--- src/rtl/lock_pkg.sv ---
// Shared definitions for the digital-lock sequencer: state encodings, blink types
// and the 12 MHz timing constants used as parameter defaults.
package lock_pkg;

  typedef enum logic [2:0] {
    ST_LOCKED,
    ST_CHECK,
    ST_UNLOCKED,
    ST_PROG,
    ST_BLINK_SETUP,
    ST_BLINK_REQ,
    ST_BLINK_RELEASE,
    ST_LOCKOUT
  } lock_state_e;

  localparam logic BLINK_ERROR = 1'b0;
  localparam logic BLINK_PROG  = 1'b1;

  localparam logic [31:0] CLK_HZ             = 32'd12000000;
  localparam logic [31:0] ENTRY_TIMEOUT_12M  = 32'd60000000;  // 5 s
  localparam logic [31:0] LOCKOUT_CYCLES_12M = 32'd120000000; // 10 s

endpackage

--- src/rtl/lock_sequencer_if.sv ---
// Keypad/command inputs and the blinker request handshake of the lock sequencer.
// master = the sequencer, slave = keypad debouncer plus LED blinker side.
interface lock_sequencer_if #(
   parameter int DIGIT_W = 2
);
   logic               key_valid;
   logic [DIGIT_W-1:0] key_digit;
   logic               prog_req;
   logic               lock_req;
   logic               unlocked;
   logic               blink_type;
   logic               start_blinking;
   logic               done_blinking;
   logic [1:0]         fail_count;

   modport master (
      input  key_valid, key_digit, prog_req, lock_req, done_blinking,
      output unlocked, blink_type, start_blinking, fail_count
   );

   modport slave (
      output key_valid, key_digit, prog_req, lock_req, done_blinking,
      input  unlocked, blink_type, start_blinking, fail_count
   );
endinterface

--- src/rtl/lock_sequencer_code_buffer.sv ---
// Digit collection buffer: shifts digits in MSB-first, counts them and stops at CODE_LEN.
// next_o is the value the buffer would hold after shifting in digit_i.
module code_buffer #(
   parameter int CODE_LEN = 4,
   parameter int DIGIT_W  = 2,
   parameter int CNT_W    = $clog2(CODE_LEN + 1)
) (
   input  logic                         clk,
   input  logic                         rst,
   input  logic                         shift_i,
   input  logic                         clear_i,
   input  logic [DIGIT_W-1:0]           digit_i,
   output logic [CODE_LEN*DIGIT_W-1:0]  data_o,
   output logic [CODE_LEN*DIGIT_W-1:0]  next_o,
   output logic [CNT_W-1:0]             count_o,
   output logic                         last_o
);
   localparam int W = CODE_LEN * DIGIT_W;

   logic [W-1:0]     data_q, data_d;
   logic [CNT_W-1:0] count_q, count_d;
   logic             full;

   assign full    = (count_q == CNT_W'(CODE_LEN));
   assign next_o  = (data_q << DIGIT_W) | W'(digit_i);
   assign data_o  = data_q;
   assign count_o = count_q;
   assign last_o  = (count_q == CNT_W'(CODE_LEN - 1));

   always_comb begin
      data_d  = data_q;
      count_d = count_q;
      // clear wins so the FSM can consume the final digit and empty the buffer together
      if (clear_i) begin
         data_d  = '0;
         count_d = '0;
      end else if (shift_i && !full) begin
         data_d  = next_o;
         count_d = count_q + CNT_W'(1);
      end
   end

   always_ff @(posedge clk) begin
      if (rst) begin
         data_q  <= '0;
         count_q <= '0;
      end else begin
         data_q  <= data_d;
         count_q <= count_d;
      end
   end
endmodule

--- src/rtl/lock_sequencer.sv ---
// Digital-lock control FSM: code entry/check, code programming and blinker requests.
// Define LOCK_LOCKOUT_EN to add a timed LOCKOUT state after MAX_TRIES failures.
module lock_sequencer
   import lock_pkg::*;
#(
   parameter int                          CODE_LEN       = 4,
   parameter int                          DIGIT_W        = 2,
   parameter logic [CODE_LEN*DIGIT_W-1:0] DEFAULT_CODE   = 8'b00011011,
   parameter int                          MAX_TRIES      = 3,
   parameter logic [31:0]                 ENTRY_TIMEOUT  = ENTRY_TIMEOUT_12M,
   parameter logic [31:0]                 LOCKOUT_CYCLES = LOCKOUT_CYCLES_12M
) (
   input logic              hwclk,
   input logic              rst,
   lock_sequencer_if.master bus
);
   localparam int          W         = CODE_LEN * DIGIT_W;
   localparam int          CNT_W     = $clog2(CODE_LEN + 1);
   localparam logic [1:0]  MAX_FAIL  = 2'(MAX_TRIES);
   localparam logic [31:0] TIMER_MAX = (ENTRY_TIMEOUT > LOCKOUT_CYCLES) ? ENTRY_TIMEOUT
                                                                        : LOCKOUT_CYCLES;

   lock_state_e state_q, state_d;
   logic        unlocked_q, unlocked_d;
   logic        start_q, start_d;
   logic        type_q, type_d;
   logic [1:0]  fail_q, fail_d;
   logic [W-1:0]  code_q, code_d;
   logic [31:0] timer_q, timer_d, timer_inc;

   logic             buf_shift, buf_clear, buf_last;
   logic [W-1:0]     buf_data, buf_next;
   logic [CNT_W-1:0] buf_count;

   code_buffer #(.CODE_LEN(CODE_LEN), .DIGIT_W(DIGIT_W), .CNT_W(CNT_W)) u_buf (
      .clk     (hwclk),
      .rst     (rst),
      .shift_i (buf_shift),
      .clear_i (buf_clear),
      .digit_i (bus.key_digit),
      .data_o  (buf_data),
      .next_o  (buf_next),
      .count_o (buf_count),
      .last_o  (buf_last)
   );

   assign timer_inc = (timer_q >= TIMER_MAX) ? timer_q : timer_q + 32'd1;

   always_comb begin
      state_d    = state_q;
      unlocked_d = unlocked_q;
      start_d    = start_q;
      type_d     = type_q;
      fail_d     = fail_q;
      code_d     = code_q;
      timer_d    = '0;
      buf_shift  = 1'b0;
      buf_clear  = 1'b0;
      case (state_q)
         ST_LOCKED: begin
            if (bus.key_valid) begin
               buf_shift = 1'b1;
               if (buf_last) state_d = ST_CHECK;
            end else if (buf_count != '0) begin
               if (timer_q >= ENTRY_TIMEOUT) buf_clear = 1'b1;
               else                          timer_d   = timer_inc;
            end
         end
         ST_CHECK: begin
            buf_clear = 1'b1;
            if (buf_data == code_q) begin
               state_d    = ST_UNLOCKED;
               unlocked_d = 1'b1;
               fail_d     = '0;
            end else begin
               fail_d  = (fail_q >= MAX_FAIL) ? fail_q : fail_q + 2'd1;
               type_d  = BLINK_ERROR;
               state_d = ST_BLINK_SETUP;
            end
         end
         ST_UNLOCKED: begin
            if (bus.lock_req) begin
               state_d    = ST_LOCKED;
               unlocked_d = 1'b0;
            end else if (bus.prog_req) begin
               state_d   = ST_PROG;
               buf_clear = 1'b1;
            end
         end
         ST_PROG: begin
            if (bus.lock_req) begin
               buf_clear  = 1'b1;
               state_d    = ST_LOCKED;
               unlocked_d = 1'b0;
            end else if (bus.key_valid) begin
               buf_shift = 1'b1;
               if (buf_last) begin
                  code_d    = buf_next;
                  buf_clear = 1'b1;
                  type_d    = BLINK_PROG;
                  state_d   = ST_BLINK_SETUP;
               end
            end else if (buf_count != '0) begin
               if (timer_q >= ENTRY_TIMEOUT) begin
                  buf_clear = 1'b1;
                  state_d   = ST_UNLOCKED;
               end else begin
                  timer_d = timer_inc;
               end
            end
         end
         // blink_type is already stable here; never raise a request over a stale done
         ST_BLINK_SETUP: begin
            if (!bus.done_blinking) begin
               start_d = 1'b1;
               state_d = ST_BLINK_REQ;
            end
         end
         ST_BLINK_REQ: begin
            if (bus.done_blinking) begin
               start_d = 1'b0;
               state_d = ST_BLINK_RELEASE;
            end
         end
         ST_BLINK_RELEASE: begin
            if (!bus.done_blinking) begin
               if (type_q == BLINK_PROG) begin
                  state_d = ST_UNLOCKED;
               end else begin
`ifdef LOCK_LOCKOUT_EN
                  state_d = (fail_q == MAX_FAIL) ? ST_LOCKOUT : ST_LOCKED;
`else
                  state_d = ST_LOCKED;
`endif
               end
            end
         end
`ifdef LOCK_LOCKOUT_EN
         ST_LOCKOUT: begin
            if (timer_q >= LOCKOUT_CYCLES) begin
               fail_d  = '0;
               state_d = ST_LOCKED;
            end else begin
               timer_d = timer_inc;
            end
         end
`endif
         default: begin
            state_d    = ST_LOCKED;
            unlocked_d = 1'b0;
            start_d    = 1'b0;
            buf_clear  = 1'b1;
         end
      endcase
   end

   always_ff @(posedge hwclk) begin
      if (rst) begin
         state_q    <= ST_LOCKED;
         unlocked_q <= 1'b0;
         start_q    <= 1'b0;
         type_q     <= BLINK_ERROR;
         fail_q     <= '0;
         code_q     <= DEFAULT_CODE;
         timer_q    <= '0;
      end else begin
         state_q    <= state_d;
         unlocked_q <= unlocked_d;
         start_q    <= start_d;
         type_q     <= type_d;
         fail_q     <= fail_d;
         code_q     <= code_d;
         timer_q    <= timer_d;
      end
   end

   assign bus.unlocked       = unlocked_q;
   assign bus.start_blinking = start_q;
   assign bus.blink_type     = type_q;
   assign bus.fail_count     = fail_q;
endmodule
--- src/flat_wrapper.sv ---
// flat-port wrapper written by rule: the top's interface ports become plain ports
module lock_sequencer_flat import lock_pkg::*;
#(
   parameter int                          CODE_LEN       = 4,
   parameter int                          DIGIT_W        = 2,
   parameter logic [CODE_LEN*DIGIT_W-1:0] DEFAULT_CODE   = 8'b00011011,
   parameter int                          MAX_TRIES      = 3,
   parameter logic [31:0]                 ENTRY_TIMEOUT  = ENTRY_TIMEOUT_12M,
   parameter logic [31:0]                 LOCKOUT_CYCLES = LOCKOUT_CYCLES_12M
)
  (hwclk, rst, bus_key_valid, bus_key_digit, bus_prog_req, bus_lock_req, bus_done_blinking, bus_unlocked, bus_blink_type, bus_start_blinking, bus_fail_count);
  lock_sequencer_if #(.DIGIT_W(DIGIT_W)) bus_i ();
  input logic hwclk;
  input logic rst;
  input wire logic [$bits(bus_i.key_valid)-1:0] bus_key_valid;
  input wire logic [$bits(bus_i.key_digit)-1:0] bus_key_digit;
  input wire logic [$bits(bus_i.prog_req)-1:0] bus_prog_req;
  input wire logic [$bits(bus_i.lock_req)-1:0] bus_lock_req;
  input wire logic [$bits(bus_i.done_blinking)-1:0] bus_done_blinking;
  output wire logic [$bits(bus_i.unlocked)-1:0] bus_unlocked;
  output wire logic [$bits(bus_i.blink_type)-1:0] bus_blink_type;
  output wire logic [$bits(bus_i.start_blinking)-1:0] bus_start_blinking;
  output wire logic [$bits(bus_i.fail_count)-1:0] bus_fail_count;
  assign bus_i.key_valid = bus_key_valid;
  assign bus_i.key_digit = bus_key_digit;
  assign bus_i.prog_req = bus_prog_req;
  assign bus_i.lock_req = bus_lock_req;
  assign bus_i.done_blinking = bus_done_blinking;
  assign bus_unlocked = bus_i.unlocked;
  assign bus_blink_type = bus_i.blink_type;
  assign bus_start_blinking = bus_i.start_blinking;
  assign bus_fail_count = bus_i.fail_count;
  lock_sequencer #(.CODE_LEN(CODE_LEN), .DIGIT_W(DIGIT_W), .DEFAULT_CODE(DEFAULT_CODE), .MAX_TRIES(MAX_TRIES), .ENTRY_TIMEOUT(ENTRY_TIMEOUT), .LOCKOUT_CYCLES(LOCKOUT_CYCLES)) u_core (.hwclk(hwclk), .rst(rst), .bus(bus_i));
endmodule
--- config.mk ---
export PLATFORM = ihp-sg13g2
export DESIGN_NAME = lock_sequencer_flat
export DESIGN_NICKNAME = d
export VERILOG_FILES = /design/src/rtl/lock_pkg.sv /design/src/rtl/lock_sequencer_if.sv /design/src/rtl/lock_sequencer_code_buffer.sv /design/src/rtl/lock_sequencer.sv /design/src/flat_wrapper.sv
export SDC_FILE = /design/constraint.sdc
export NUM_CORES = 1
export LEC_CHECK = 0
export BUFFER_PORTS_ARGS = -buffer_cell sg13g2_buf_2
export CAP_MARGIN = 30
export CORE_MARGIN = 30
export CORE_UTILIZATION = 40
export CTS_CLUSTER_SIZE = 8
export DETAILED_ROUTE_END_ITERATION = 16
export GPL_TIMING_DRIVEN = 0
export PLACE_DENSITY = 0.58
export SLEW_MARGIN = 10
export SYNTH_ARGS = -nofsm -noshare
export SYNTH_HDL_FRONTEND = slang
export SYNTH_SLANG_ARGS = --single-unit
--- constraint.sdc ---
create_clock -name hwclk -period 2.4 [get_ports hwclk]
set_input_delay 0 -clock hwclk [delete_from_list [all_inputs] [get_ports hwclk]]
set_output_delay 0 -clock hwclk [all_outputs]
set_load 0.005 [all_outputs]
--- ihp-sg13g2_excerpts/config.mk ---
# From ihp-sg13g2/config.mk (excerpt)
# A value set with ?= is a default, which the design's own settings replace.
export DONT_USE_CELLS += \
sg13g2_lgcp_1 \
sg13g2_sighold \
sg13g2_slgcp_1 \
sg13g2_dfrbp_2
export MIN_ROUTING_LAYER    ?= Metal2
export MAX_ROUTING_LAYER    ?= Metal5
--- ihp-sg13g2_excerpts/tech.lef ---
# From ihp-sg13g2/lef/sg13g2_tech.lef (excerpt)
LAYER Metal1
  TYPE ROUTING ;
  DIRECTION HORIZONTAL ;
  PITCH 0.42 ;
  WIDTH 0.16 ;
END Metal1
LAYER Metal2
  TYPE ROUTING ;
  DIRECTION VERTICAL ;
  PITCH 0.48 ;
  WIDTH 0.20 ;
END Metal2
LAYER Metal3
  TYPE ROUTING ;
  DIRECTION HORIZONTAL ;
  PITCH 0.42 ;
  WIDTH 0.20 ;
END Metal3
LAYER Metal4
  TYPE ROUTING ;
  DIRECTION VERTICAL ;
  PITCH 0.48 ;
  WIDTH 0.20 ;
END Metal4
LAYER Metal5
  TYPE ROUTING ;
  DIRECTION HORIZONTAL ;
  PITCH 0.42 ;
  WIDTH 0.20 ;
END Metal5
# From ihp-sg13g2/lef/sg13g2_stdcell.lef (excerpt)
SITE CoreSite
  CLASS CORE ;
  SIZE 0.48 BY 3.78 ;
END CoreSite
--- ihp-sg13g2_excerpts/setRC.tcl ---
# From ihp-sg13g2/setRC.tcl (excerpt)
# Resistance in kohm and capacitance in pF, per um of wire. Final timing uses extracted values instead.
set_layer_rc -layer Metal2 -resistance 2.53519E-03 -capacitance 1.69121E-04
set_layer_rc -layer Metal3 -resistance 1.54329E-03 -capacitance 1.82832E-04
set_layer_rc -layer Metal4 -resistance 6.31424E-04 -capacitance 1.66454E-04
set_layer_rc -layer Metal5 -resistance 6.84051E-04 -capacitance 8.57431E-05
set_wire_rc -signal -resistance 2.07259E-03 -capacitance 1.73072E-04
set_wire_rc -clock -resistance 2.48603E-03 -capacitance 1.44812E-04
--- ihp-sg13g2_excerpts/cells.lib ---
/* An excerpt, not the whole library; the values are those that the flow read. Cells: for some kinds
   of gate, the type with the most instances after synthesis of run 1. Some cells of the worst setup
   path after synthesis of run 1 are included. Some of that path's arcs have their delay table, in
   full. Everything else is left out. */
/* ihp-sg13g2/lib/sg13g2_stdcell_typ_1p20V_25C.lib */
library (sg13g2_stdcell_typ_1p20V_25C) {
  delay_model : table_lookup;
  capacitive_load_unit (1,pf);
  leakage_power_unit : "1pW";
  time_unit : "1ns";
  voltage_unit : "1V";
  nom_temperature : 25;
  nom_voltage : 1.2;
  operating_conditions (sg13g2_stdcell_typ_1p20V_25C) {
    process : 1;
    temperature : 25;
    voltage : 1.2;
  }
  lu_table_template (TIMING_DELAY_7x7ds1) {
    variable_1 : input_net_transition;
    variable_2 : total_output_net_capacitance;
  }
  cell (sg13g2_a21oi_1) {
    area : 9.072;
    cell_leakage_power : 114.477;
    pin (Y) {
      direction : "output";
      function : "!((A1*A2)+B1)";
    }
    pin (A1) {
      direction : "input";
      capacitance : 0.00301392;
    }
    pin (A2) {
      direction : "input";
      capacitance : 0.00304949;
    }
    pin (B1) {
      direction : "input";
      capacitance : 0.00287829;
    }
  }
  cell (sg13g2_and4_1) {
    area : 14.5152;
    pin (X) {
      direction : "output";
      function : "(A*B*C*D)";
      timing () {
        related_pin : "B";
        timing_sense : positive_unate;
        timing_type : combinational;
        cell_rise (TIMING_DELAY_7x7ds1) {
          index_1 ("0.0186, 0.0966, 0.174, 0.3294, 0.6408, 1.263, 2.5074");
          index_2 ("0.001, 0.0234, 0.039, 0.0648, 0.108, 0.18, 0.3");
          values ( \
            "0.127583, 0.210797, 0.255763, 0.328406, 0.44857, 0.647727, 0.979931", \
            "0.157046, 0.240545, 0.285983, 0.35858, 0.478557, 0.678141, 1.0117", \
            "0.18056, 0.26552, 0.311143, 0.383898, 0.504006, 0.703886, 1.036", \
            "0.217087, 0.304998, 0.350972, 0.42413, 0.544678, 0.744496, 1.07682", \
            "0.270831, 0.3647, 0.411112, 0.48413, 0.604255, 0.804193, 1.13718", \
            "0.345623, 0.453648, 0.501508, 0.574126, 0.69408, 0.894551, 1.22651", \
            "0.453219, 0.583462, 0.636456, 0.712449, 0.833553, 1.03429, 1.36555" \
          );
        }
      }
    }
    pin (A) {
      direction : "input";
      capacitance : 0.00236977;
    }
    pin (B) {
      direction : "input";
      capacitance : 0.00249579;
    }
    pin (C) {
      direction : "input";
      capacitance : 0.00249119;
    }
    pin (D) {
      direction : "input";
      capacitance : 0.00249915;
    }
  }
  cell (sg13g2_dfrbpq_1) {
    area : 48.9888;
    cell_leakage_power : 510.516;
    pin (Q) {
      direction : "output";
      function : "IQ";
    }
    pin (CLK) {
      direction : "input";
      capacitance : 0.00276968;
    }
    pin (D) {
      direction : "input";
      capacitance : 0.00141962;
    }
    pin (RESET_B) {
      direction : "input";
      capacitance : 0.00508666;
    }
    ff (IQ,IQN) {
      clear : "RESET_B'";
      clocked_on : "CLK";
      next_state : "D";
    }
  }
  cell (sg13g2_nand2_1) {
    area : 7.2576;
    cell_leakage_power : 81.2456;
    pin (Y) {
      direction : "output";
      function : "!(A*B)";
    }
    pin (A) {
      direction : "input";
      capacitance : 0.00288593;
    }
    pin (B) {
      direction : "input";
      capacitance : 0.00297812;
    }
  }
  cell (sg13g2_nand3_1) {
    area : 9.072;
    pin (Y) {
      direction : "output";
      function : "!(A*B*C)";
      timing () {
        related_pin : "C";
        timing_sense : negative_unate;
        timing_type : combinational;
        cell_fall (TIMING_DELAY_7x7ds1) {
          index_1 ("0.0186, 0.0966, 0.174, 0.3294, 0.6408, 1.263, 2.5074");
          index_2 ("0.001, 0.0234, 0.039, 0.0648, 0.108, 0.18, 0.3");
          values ( \
            "0.0571511, 0.192513, 0.285443, 0.439264, 0.696317, 1.12471, 1.839", \
            "0.0828929, 0.223763, 0.317191, 0.471129, 0.728545, 1.15743, 1.87152", \
            "0.099889, 0.250183, 0.344842, 0.499122, 0.756678, 1.18554, 1.8998", \
            "0.123249, 0.295429, 0.395541, 0.55316, 0.811579, 1.24064, 1.95658", \
            "0.153729, 0.37037, 0.482429, 0.65214, 0.919915, 1.35218, 2.06685", \
            "0.191117, 0.4857, 0.621321, 0.817591, 1.11162, 1.56554, 2.29138", \
            "0.248953, 0.650458, 0.832689, 1.07665, 1.42319, 1.93123, 2.70611" \
          );
        }
      }
    }
    pin (A) {
      direction : "input";
      capacitance : 0.00287977;
    }
    pin (B) {
      direction : "input";
      capacitance : 0.00300949;
    }
    pin (C) {
      direction : "input";
      capacitance : 0.00297917;
    }
  }
  cell (sg13g2_nor2_1) {
    area : 7.2576;
    cell_leakage_power : 82.9235;
    pin (Y) {
      direction : "output";
      function : "!(A+B)";
    }
    pin (A) {
      direction : "input";
      capacitance : 0.00304068;
    }
    pin (B) {
      direction : "input";
      capacitance : 0.00291906;
    }
  }
}
# Yosys cells after proc, flatten, opt, wreduce, memory -nomap -nowiden
# Cells that the tools add are included.
[classes]
n_addsub = 3
n_lt_le_gt_ge = 3
n_eq_ne = 25
mux = 46
bitwise = 4
reduce_logical = 16
[ops]
columns = ["operator", "n"]
rows = [
  ["2-to-1 mux 32 bit", 5],
  ["one-hot mux 32 bit (2 select lines)", 1],
  ["2-to-1 mux 3 bit", 13],
  ["adder 32 x 1 -> 32 bit (second input constant)", 1],
  [">= comparator 32 x 26 -> 1 bit (second input constant)", 1],
  [">= comparator 32 x 27 -> 1 bit (second input constant)", 1],
  ["one-hot mux 3 bit (7 select lines)", 1],
  ["2-to-1 mux 1 bit", 18],
  ["!= test 2 bit (second input constant)", 7],
  ["equality test 3 bit (second input constant)", 4],
  ["!= test 4 x 3 -> 1 bit (second input constant)", 3],
  ["!= test 2 x 1 -> 1 bit (second input constant)", 5],
  ["equality test 3 x 2 -> 1 bit (second input constant)", 3],
  ["AND reduction 9 bit", 1],
  ["equality test 8 bit", 1],
  ["OR 8 x 2 -> 8 bit", 1],
  ["2-to-1 mux 2 bit", 3],
  ["one-hot mux 1 bit (3 select lines)", 2],
  ["AND reduction 3 bit", 2],
  ["AND reduction 5 bit", 1],
  ["OR reduction 5 bit", 1],
  ["one-hot mux 1 bit (2 select lines)", 2],
  ["one-hot mux 1 bit (4 select lines)", 1],
  ["AND reduction 4 bit", 1],
  ["15 further kinds", 18],
]
[word_totals]
ff_bits = 59

# Logic depth before layout (Yosys ltp)
# Gate-level depths: netlist of run 1.
[logic_depth]
ltp_word = 7
depth_mapped = 9
ltp_nobuf = 6

# Hierarchy
# A second synthesis of run 1 with hierarchy kept.
[unflattened]
cells_unflattened = 316
hier_area_um2 = 5185.5
[by_module_without_submodules]
columns = ["module", "instances", "cells_each", "area_per_inst_um2", "seq_area_each_um2"]
rows = [
  ["lock_sequencer", 1, 261, 4182.1, 2057.5],
  ["code_buffer", 1, 55, 1003.4, 538.9],
]

# Worst setup path after synthesis of run 1
# Ideal clock, no wire load.
[synth_path]
path_type = "flip-flop to flip-flop"
start = "reg u_core.timer_q[1]"
end = "reg u_core.timer_q[25]"
setup_ns = 0.120
t_arrival_ns = 1.145
required_ns = 2.280
path_slack_ns = 1.135
stages_incl_launch_ff = 8
n_path_buf = 1
period_less_slack_ns = 1.265
path_cell_list = "dfrbpq_1 -> and4_1 -> buf_4 -> nand3_1 -> nor3_2 -> nand3_1 -> o21ai_1 -> nor2b_2"
[synth_via]
elab_chain_len = 7
word_cells_on_any_way = 9
classes_between = "add/sub: 1; order compare: 2; mux: 6"
[synth_rtl]
columns = ["element", "line", "rtl"]
rows = [
  ["start, declared", "lock_sequencer.sv:29", "logic [31:0] timer_q, timer_d, timer_inc;"],
  ["start signal, assigned", "lock_sequencer.sv:173", "timer_q <= timer_d;"],
  ["adder 32 x 1 -> 32 bit or >= comparator 32 x 27 -> 1 bit (tied branches)", "lock_sequencer.sv:47", "assign timer_inc = (timer_q >= TIMER_MAX) ? timer_q : timer_q + 32'd1;"],
  ["2-to-1 mux 32 bit", "lock_sequencer.sv:47", ""],
  ["2-to-1 mux 32 bit (*)", "lock_sequencer.sv:65, lock_sequencer.sv:104", ""],
  ["2-to-1 mux 32 bit (*)", "lock_sequencer.sv:64", "end else if (buf_count != '0) begin"],
  ["2-to-1 mux 32 bit (*)", "lock_sequencer.sv:61", "if (bus.key_valid) begin"],
  ["2-to-1 mux 32 bit", "lock_sequencer.sv:91", "if (bus.lock_req) begin"],
  ["one-hot mux 32 bit (2 select lines) (*)", "lock_sequencer.sv:59", "case (state_q)"],
]
# Mark *: on every way between the ends. The rest lies on a longest branch, timed or not.
# A chain may end at the register's enable or synchronous reset.

# Final worst setup path of run 1
[layout_path]
start = "reg u_core.timer_q[21]"
end = "reg u_core.u_buf.data_q[1], in the netlist u_core.u_buf.data_o[1]"
[layout_via]
elab_chain_len = 7
word_cells_on_any_way = 8
classes_between = "order compare: 1; mux: 6; reduce/logical: 1"
[layout_rtl]
columns = ["element", "line", "rtl"]
rows = [
  [">= comparator 32 x 26 -> 1 bit (*)", "lock_sequencer.sv:65, lock_sequencer.sv:104", ""],
  ["2-to-1 mux 1 bit (*)", "lock_sequencer.sv:65, lock_sequencer.sv:104", ""],
  ["2-to-1 mux 1 bit (*)", "lock_sequencer.sv:64", ""],
  ["2-to-1 mux 1 bit", "lock_sequencer.sv:95", "end else if (bus.key_valid) begin"],
  ["2-to-1 mux 1 bit", "lock_sequencer.sv:91", ""],
  ["one-hot mux 1 bit (4 select lines) (*)", "lock_sequencer.sv:59", ""],
  ["OR reduction 2 bit (no line) (*)", "--", ""],
  ["end signal, assigned", "lock_sequencer_code_buffer.sv:48", "data_q <= data_d;"],
  ["end, declared", "lock_sequencer_code_buffer.sv:20", "logic [W-1:0] data_q, data_d;"],
]
# Marked as above.

# The excerpt's cells in the synthesized netlist of run 1
[synth_cell_usage]
columns = ["cell_type", "n", "area_um2"]
rows = [
  ["dfrbpq_1", 53, 2596.4],
  ["nor2_1", 42, 304.8],
  ["nand2_1", 27, 196.0],
  ["a21oi_1", 19, 172.4],
  ["nand3_1", 17, 154.2],
  ["and4_1", 2, 29.0],
  ["other types (25)", 143, 1632.9],
  ["total", 303, 5085.7],
]

# Cell delays on the worst setup path before layout of run 1
# Ideal clock, no wire load.
[synth_launch]
path_type = "flip-flop to flip-flop"
launch_clock_arrival_ns = 0.0000
[synth_arcs]
columns = ["cell_type", "pins", "edge_in_out", "input_slew_ns", "load_cap_pF", "cell_delay_ns"]
rows = [
  ["dfrbpq_1", "CLK -> Q", "rise -> rise", 0.0000, 0.0138, 0.1847],
  ["and4_1", "B -> X", "rise -> rise", 0.0665, 0.0039, 0.1563],
  ["buf_4", "A -> X", "rise -> rise", 0.0427, 0.0201, 0.0994],
  ["nand3_1", "B -> Y", "rise -> fall", 0.0381, 0.0139, 0.1388],
  ["nor3_2", "B -> Y", "fall -> rise", 0.1380, 0.0237, 0.2039],
  ["nand3_1", "C -> Y", "rise -> fall", 0.1923, 0.0082, 0.1518],
  ["o21ai_1", "A2 -> Y", "fall -> rise", 0.1038, 0.0027, 0.1026],
  ["nor2b_2", "B_N -> Y", "rise -> rise", 0.0762, 0.0014, 0.1078],
]
[synth_capture]
t_arrival_ns = 1.1454
required_ns = 2.2801
path_slack_ns = 1.1347

==> results of run 1 <==
## routing by layer
layer | part of all wire | global-route usage
Metal5 | 0 | 0
Metal4 | 0.00037 | 0
Metal3 | 0.44 | 0.0609
Metal2 | 0.56 | 0.101
## stage by stage
step	util	instances	hold slack [ps]
after detailed placement	0.459	378	205
final	0.475	393	38.9
after floorplan	-	355	123
after CTS	0.475	393	37.5
after global routing	0.475	393	51.6
after global placement	0.453	367	204
## cell usage after synthesis, drive strengths merged
library cell and number:
a21oi 19, nand3b 4, tiehi 1, mux2 8
buf 13, nand2 27, and3 5, and2 15
a221oi 4, xnor2 18, a22oi 2, inv 9
nor3 6, nand2b 5, nor2b 5, xor2 17
and4 2, nor4 4, nand3 17, dfrbpq 53
o21ai 16, nor2 43, or2 3, nand4 7
## state kept, by name (all words and copies together), names as in the netlist
| name | count |
|---|---|
| u_core.bus.blink_type | 1 |
| u_core.bus.fail_count | 2 |
| u_core.bus.start_blinking | 1 |
| u_core.bus.unlocked | 1 |
| u_core.code_q | 8 |
| u_core.state_q | 3 |
| u_core.timer_q | 26 |
| u_core.u_buf.count_o | 3 |
| u_core.u_buf.data_o | 8 |
## placed cells by master (no fill, tap or decap), types with 4 or more instances in the layout
cell type	count
xor2_1	17
buf_4	10
buf_1	17
nor2b_1	4
mux2_1	8
xnor2_1	18
tiehi	53
nor2_1	42
o21ai_1	16
nand2b_1	5
nor3_1	5
nand4_1	7
buf_2	18
nand3_1	17
dfrbpq_1	53
and3_1	4
a221oi_1	4
and2_1	15
nand3b_1	4
inv_1	12
a21oi_1	19
nand2_1	27
## worst max-delay path, cell delays in order (launching register included)
cell and delay [ps]:
dfrbpq_1 230, nor4_2 180, nand3b_1 180, and3_1 140
nand3b_1 100, a221oi_1 190, buf_2 140, buf_1 170
and2_1 130
## final timing paths
kind	to	slack [ps]	cells past startpoint
setup / recovery	u_core.u_buf.data_o[1]	840	8
hold reg to reg	u_core.bus.unlocked	290	2
setup reg to reg	u_core.u_buf.data_o[1]	840	8
hold / removal	u_core.bus.start_blinking	40	4
## area by class of cell
type	instances	area, um^2
inverters	9	49.0
clock inverters	3	16.3
tie cells	53	385
flip-flops and latches	53	2600
fillers	744	6460
repair buffers	26	238
multi-input cells	227	2320
plain buffers	13	112
clock buffers	9	131
## power groups by stage
stage	clock, mW	sequential [mW]	combinational (mW)
floorplan	0	1.27	0.151
global placement	0	1.27	0.195
detailed placement	0	1.27	0.207
CTS	0.356	1.25	0.211
global route	0.380	1.26	0.238
finish	0.337	1.25	0.209
## kinds of logic after synthesis
logic type / after synthesis / share of synthesized area
simple gates: 143 / 0.250
compound gates: 41 / 0.0781
other cells: 1 / 0.00143
flops: 53 / 0.511
mux: 8 / 0.0285
xor+xnor: 35 / 0.0999
buf+inv: 22 / 0.0318
==> Flow_metrics.wiki, run 1 <==
{| class="wikitable"
! Metric !! Value
|-
| Worst Slack Setup Final || 841 ps
|-
| Total of endpoints with negative setup slack in the final report || 0
|-
| Number of buffers added by the clock tree synthesis step || 9
|-
| Post-CTS setup buffer count || 0
|-
| Metal2 layer wirelength in the final routing || roughly 4.5 mm
|-
| Die Width || 173 um
|-
| Die Footprint || 0.0298 mm^2
|-
| Num rows || 29
|-
| Maximum resistive drop on vdd || about 3300 uV
|-
| Final slew viol count || 0
|-
| Initial antenna violation count || 0
|-
| I/O Pins || 13
|-
| Post-route cell area || between 0.005 and 0.006 mm^2
|-
| Ratio of cells with drive above 1 in the final layout || 0.0865
|-
| Pwr dens || 308 mW/mm^2
|-
| Largest net degree at the start of global routing || 9
|-
| Well tap count || 0
|-
| GRT Residual Overflow || 0
|-
| Worst setup skew after layout || 10.0 ps
|-
| Synthesized instance count || 303
|-
| Floorplan core area || 0.0123 mm^2
|-
| Part of the cycle the worst path needs || 0.650
|-
| Tightest slew margin relative to the limit || 0.897
|-
| Number of global-route vias before repair || 2228
|-
| Hold Path Origin || bus_done_blinking
|-
| Cell area after placement || 0.00565 mm^2
|-
| Top area cells in the synthesized netlist || dfrbpq_1 51%, nor2_1 6.0%, xnor2_1 5.1%, xor2_1 4.9%, nand2_1 3.9%
|-
| Metal3 Wirelength || 3.55 mm
|-
| Path category of the worst min-delay check || in -> reg
|-
| Gp weighted congestion || 0.475
|-
| Setup TNS after final layout || 0 ps
|-
| Cell area after synthesis || 0.00509 mm^2
|-
| Final Hold Vio Count || 0
|-
| Sequential share of power || 0.697
|-
| WS Path Type || reg -> reg
|-
| Layout overhead on the synthesized area || 15.0%
|-
| Cts-stage hold buffer count || 3
|-
| Half-perimeter wire length of the detailed placement result || approximately 6.0 mm
|-
| FMAX || ~0.64 GHz
|-
| Global-route wire length before repair || 13.4 mm
|-
| Root buf cell || buf_4
|-
| Slew at the pin with the worst max-slew slack || 259 ps
|-
| Total power after layout || 1.80 mW
|-
| Layout net count || 400
|-
| Avg Cell Area, Syn || between 15 and 20 um^2
|-
| Worst slack after detailed placement || 808 ps
|-
| Vias after detailed routing || 2085
|-
| Max clock buf depth || 2
|-
| # clock sinks || 53
|-
| Total wirelength of the detailed-routed design || 8.08 mm
|-
| Metal4 routed WL || 3 um
|-
| Clock-pin slew reported for the worst setup and hold paths after clock tree synthesis || 50 ps
|-
| Skew-Pair Late Insertion Delay || 240 ps
|-
| Number of distinct library cell variants in the gate-level netlist after synthesis || 31
|-
| Count of nets left with antenna violations after detail routing || 0
|-
| Share of the synthesized area in the top cell type || 0.511
|-
| Max-capacitance violation count || 0
|-
| Data arrival, critical path || 1680 ps
|-
| Detailed-route DRC error count || 0
|-
| Final critical path time including I/O delays and setup || 1560 ps
|-
| CTS tree || done
|-
| RSZ-0062 raised after global routing || no
|-
| Source of the critical timing path || u_core.timer_q[21]
|-
| Required time reported for the critical path endpoint || 2520 ps
|-
| Reg-to-reg critical path startpoint || u_core.timer_q[21]
|-
| Yosys Warn Count || 1
|-
| Pins over their fanout limit || 0
|-
| Height of the die || 173 um
|-
| Mean routed wirelength per cell || 20.6 um
|-
| Global-route usage over all layers || 0.0393
|-
| Part of the Yosys area used for sequential elements || 0.511
|-
| Starting Density || 0.413
|-
| Startpoint types || register
|-
| Clock Power Share || 0.187
|-
| Number of detailed-routing iterations run before antenna repair || 4
|-
| Post-cts sizing count || 0
|-
| Int Power || 1.47 mW
|-
| Combinational cell fraction of total power || 0.116
|-
| Switching part of the total || 0.186
|-
| Flip-flop and latch count after synthesis || 53
|-
| IO Port Bufs || 12
|-
| Worst setup EP type || register
|-
| Largest fanout on the critical path || 8
|-
| Reported leakage power || around 420 nW
|-
| Run status || finished, final reports clean
|-
| H-tree Lvls || 3
|-
| Leading area contributor after synthesis || dfrbpq_1
|-
| Antenna diodes || 0
|-
| Average vias per placed instance || about 5.3
|-
| Net switching component of the power || approximately 0.34 mW
|-
| DRT iter0 DRCs || 68
|}
Note: power is estimated with default switching activity, not from simulation.
==> inputs of run 2 (changes only) <==
Settings changed: ABC_AREA set to 1.
Clock period 2.4 ns to 1.65 ns, I/O delays scaled along.
==> run 2 against run 1 <==
Die area fell by 1.5%; largest cell class unchanged; power is 66% higher; first-iteration DRC count grew 57%; routed wire length shrank 4.2%; combinational power grew to 2.8 times the previous value; utilization is 0.24 points higher; via count increased by 8.6%; design area is 0.78% lower; worst setup slack got worse by 660 ps; sequential power up 53%; final cell count grew 12%; synthesized cell count up 13%.
==> Flow_metrics.wiki, run 2 <==
{| class="wikitable"
! Metric !! Value
|-
| Cell count of the worst hold path || 5
|-
| FMAX || ~0.68 GHz
|-
| Maximum resistive drop on vdd || 6200 uV
|-
| Global-route wire length before repair || 13.1 mm
|-
| IO Port Bufs || 12
|-
| Starting Density || 0.409
|-
| Startpoint types || register
|-
| Register area || 0.00260 mm^2
|-
| Pins over their fanout limit || 0
|-
| GRT Residual Overflow || 0
|-
| WS Path Type || reg -> reg
|-
| Worst setup EP type || register
|-
| Ratio of cells with drive above 1 in the final layout || 0.0909
|-
| Hold Slack || 98.7 ps
|-
| Number of detailed-routing iterations run before antenna repair || 4
|-
| Max clock buf depth || 2
|-
| Pwr dens || 514 mW/mm^2
|-
| Part of the cycle the worst path needs || 0.892
|-
| Antenna diodes || 0
|-
| Minimum setup slack among reg-to-reg paths || 180 ps
|-
| Final slew viol count || 0
|-
| RR Endpoint || u_core.timer_q[6]
|-
| Capture endpoint of the worst hold path || u_core.bus.unlocked
|-
| # clock sinks || 53
|-
| Largest register by flop count || u_core.timer_q
|-
| Switching part of the total || 0.236
|-
| Final Hold Vio Count || 0
|-
| Part of the Yosys area used for sequential elements || 0.523
|-
| Reported leakage power || 406 nW
|-
| Global-route usage over all layers || 0.0390
|-
| Number of flip-flops in the largest register || 26
|-
| Top library cells by usage in the layout, fill and taps aside || 58 x inv_1, 53 x tiehi, 52 x dfrbpq_1
|-
| Die Footprint || 0.0294 mm^2
|-
| Detailed-route DRC error count || 0
|-
| Synthesized instance count || approximately 340
|-
| H-tree Lvls || 3
|-
| Number of distinct library cell variants in the gate-level netlist after synthesis || 25
|-
| Number of global-route vias before repair || about 2300
|-
| Cell area after synthesis || 0.00497 mm^2
|-
| Top area cells in the synthesized netlist || dfrbpq_1 52%, nand2_1 7.5%, nor2_1 6.1%, inv_1 6.0%, nor3_1 6.0%
|-
| Path category of the worst min-delay check || in -> reg
|-
| Gp weighted congestion || around 0.46
|-
| Die Width || approximately 170 um
|-
| RSZ-0062 raised after global routing || no
|-
| Max-capacitance violation count || 0
|-
| Int Power || 2.28 mW
|-
| Number of buffers added by the clock tree synthesis step || 9
|-
| Layout net count || 447
|-
| Average vias per placed instance || approximately 5.1
|-
| Flip-flop cell with the highest count after synthesis || dfrbpq_1
|-
| Tightest slew margin relative to the limit || 0.905
|-
| Final critical path time including I/O delays and setup || 1470 ps
|-
| CTS tree || done
|-
| Half-perimeter wire length of the detailed placement result || roughly 5.7 mm
|-
| DRT iter0 DRCs || 107
|-
| Yosys Warn Count || 1
|-
| Combinational cell fraction of total power || 0.196
|-
| Required time reported for the critical path endpoint || about 1800 ps
|-
| Total of endpoints with negative setup slack in the final report || 0
|-
| Setup TNS after final layout || 0 ps
|-
| Total power after layout || 2.98 mW
|-
| Well tap count || 0
|-
| Post-route cell area || 0.00580 mm^2
|-
| Flip-flop and latch count after synthesis || 53
|-
| Data arrival, critical path || 1570 ps
|-
| Clock-pin slew reported for the worst setup and hold paths after clock tree synthesis || 50 ps
|-
| Fin util || 0.477
|-
| Total wirelength of the detailed-routed design || about 7.7 mm
|-
| Num rows || 29
|-
| I/O Pins || 13
|-
| Root buf cell || buf_4
|-
| Area taken by multi-input logic gates || 0.00201 mm^2
|-
| Largest fanout on the critical path || 8
|-
| Largest net degree at the start of global routing || 9
|-
| Leading area contributor after synthesis || dfrbpq_1
|-
| Cell area after placement || 0.00550 mm^2
|-
| Most frequent cell after synthesis || inv_1
|-
| Skew-Pair Late Insertion Delay || 240 ps
|-
| Height of the die || 171 um
|-
| Slew at the pin with the worst max-slew slack || 239 ps
|-
| Run status || finished, final reports clean
|-
| Avg Cell Area, Syn || 14.5 um^2
|-
| Clock Power Share || 0.163
|-
| Mean routed wirelength per cell || 17.6 um
|-
| Worst setup skew after layout || 6.07 ps
|-
| Reg-to-reg critical path startpoint || u_core.state_q[1]
|-
| Sequential share of power || 0.640
|-
| Commonest non-fill, non-tap cell in the layout || inv_1
|-
| Hold Path Origin || bus_lock_req
|-
| Number of inserted filler cells in the final layout || 773
|-
| Initial antenna violation count || 0
|-
| Vias after detailed routing || around 2300
|-
| Layout overhead on the synthesized area || 16.8%
|-
| Share of the synthesized area in the top cell type || 0.523
|-
| Floorplan core area || 0.0122 mm^2
|-
| Worst Reg2Reg Path Length in Cells || 12
|-
| Most frequent cells after synthesis || 55 x inv_1, 53 x dfrbpq_1, 51 x nand2_1, 42 x nor2_1, 33 x nor3_1
|-
| Net switching component of the power || between 0.7 and 0.8 mW
|-
| Count of nets left with antenna violations after detail routing || 0
|}
## run 2: worst max-delay path by stage
stage,from,end,slack (ps)
floorplan,u_core.timer_q[0],u_core.timer_q[24],450
global placement,u_core.timer_q[0],u_core.timer_q[24],150
detailed placement,u_core.state_q[1],u_core.timer_q[6],60
CTS,u_core.state_q[1],u_core.timer_q[6],40
global route,u_core.state_q[1],u_core.timer_q[6],20
finish,u_core.state_q[1],u_core.timer_q[6],180
## run 2: power groups by stage
stage	registers [mW]	clock network (mW)	logic [mW]
after floorplan	1.91	0	0.427
after global placement	1.93	0	0.554
after detailed placement	1.93	0	0.578
after CTS	1.91	0.514	0.584
after global routing	1.92	0.558	0.679
final	1.91	0.487	0.586
## run 2: final cells by class
class,instances,share of cell area
Inverter,57,0.0541
Timing Repair Buffer,33,0.0522
Multi-Input combinational cell,227,0.346
Buffer,5,0.00782
Clock buffer,9,0.0225
Tie cell,53,0.0663
Sequential cell,53,0.448
Clock inverter,3,0.00281
## run 2: cell families after synthesis
group / after synthesis / synth area share
flip-flops: 53 / 0.523
AND/OR/NAND/NOR: 167 / 0.282
other: 1 / 0.00146
AO/OA/AOI/OAI: 51 / 0.0950
buffers and inverters: 62 / 0.0723
XOR/XNOR: 9 / 0.0263
## run 2: what timing repair did
action	CTS	global route
endpoints found under the setup margin	0	28
endpoints found under the hold margin	7	0
gates resized for setup	0	5
setup buffers	0	10
hold buffers	4	0
## run 2: layer usage
metal	global-route usage	vias up	wire length [um]
Metal1	-	1275	-
Metal2	0.0985	960	4180
Metal3	0.0615	28	3400
Metal4	0	2	157
Metal5	0	-	6
## run 2: through the flow
stage | std cells | worst slack, ps
after detailed placement | 414 | 62.5
after CTS | 430 | 39.3
after global placement | 407 | 150
after floorplan | 395 | 447
final | 440 | 178
after global routing | 440 | 22.1
## run 2: critical path, stage by stage, from the launching register on
cell      delay, ps
dfrbpq_2        230
inv_1            60
nor2_1          110
nand2_1          90
nor2_1           80
nor2_1           90
inv_1            70
nand3_1         100
nor2_2          100
inv_2            80
buf_2           100
buf_2           110
nor3_1          100
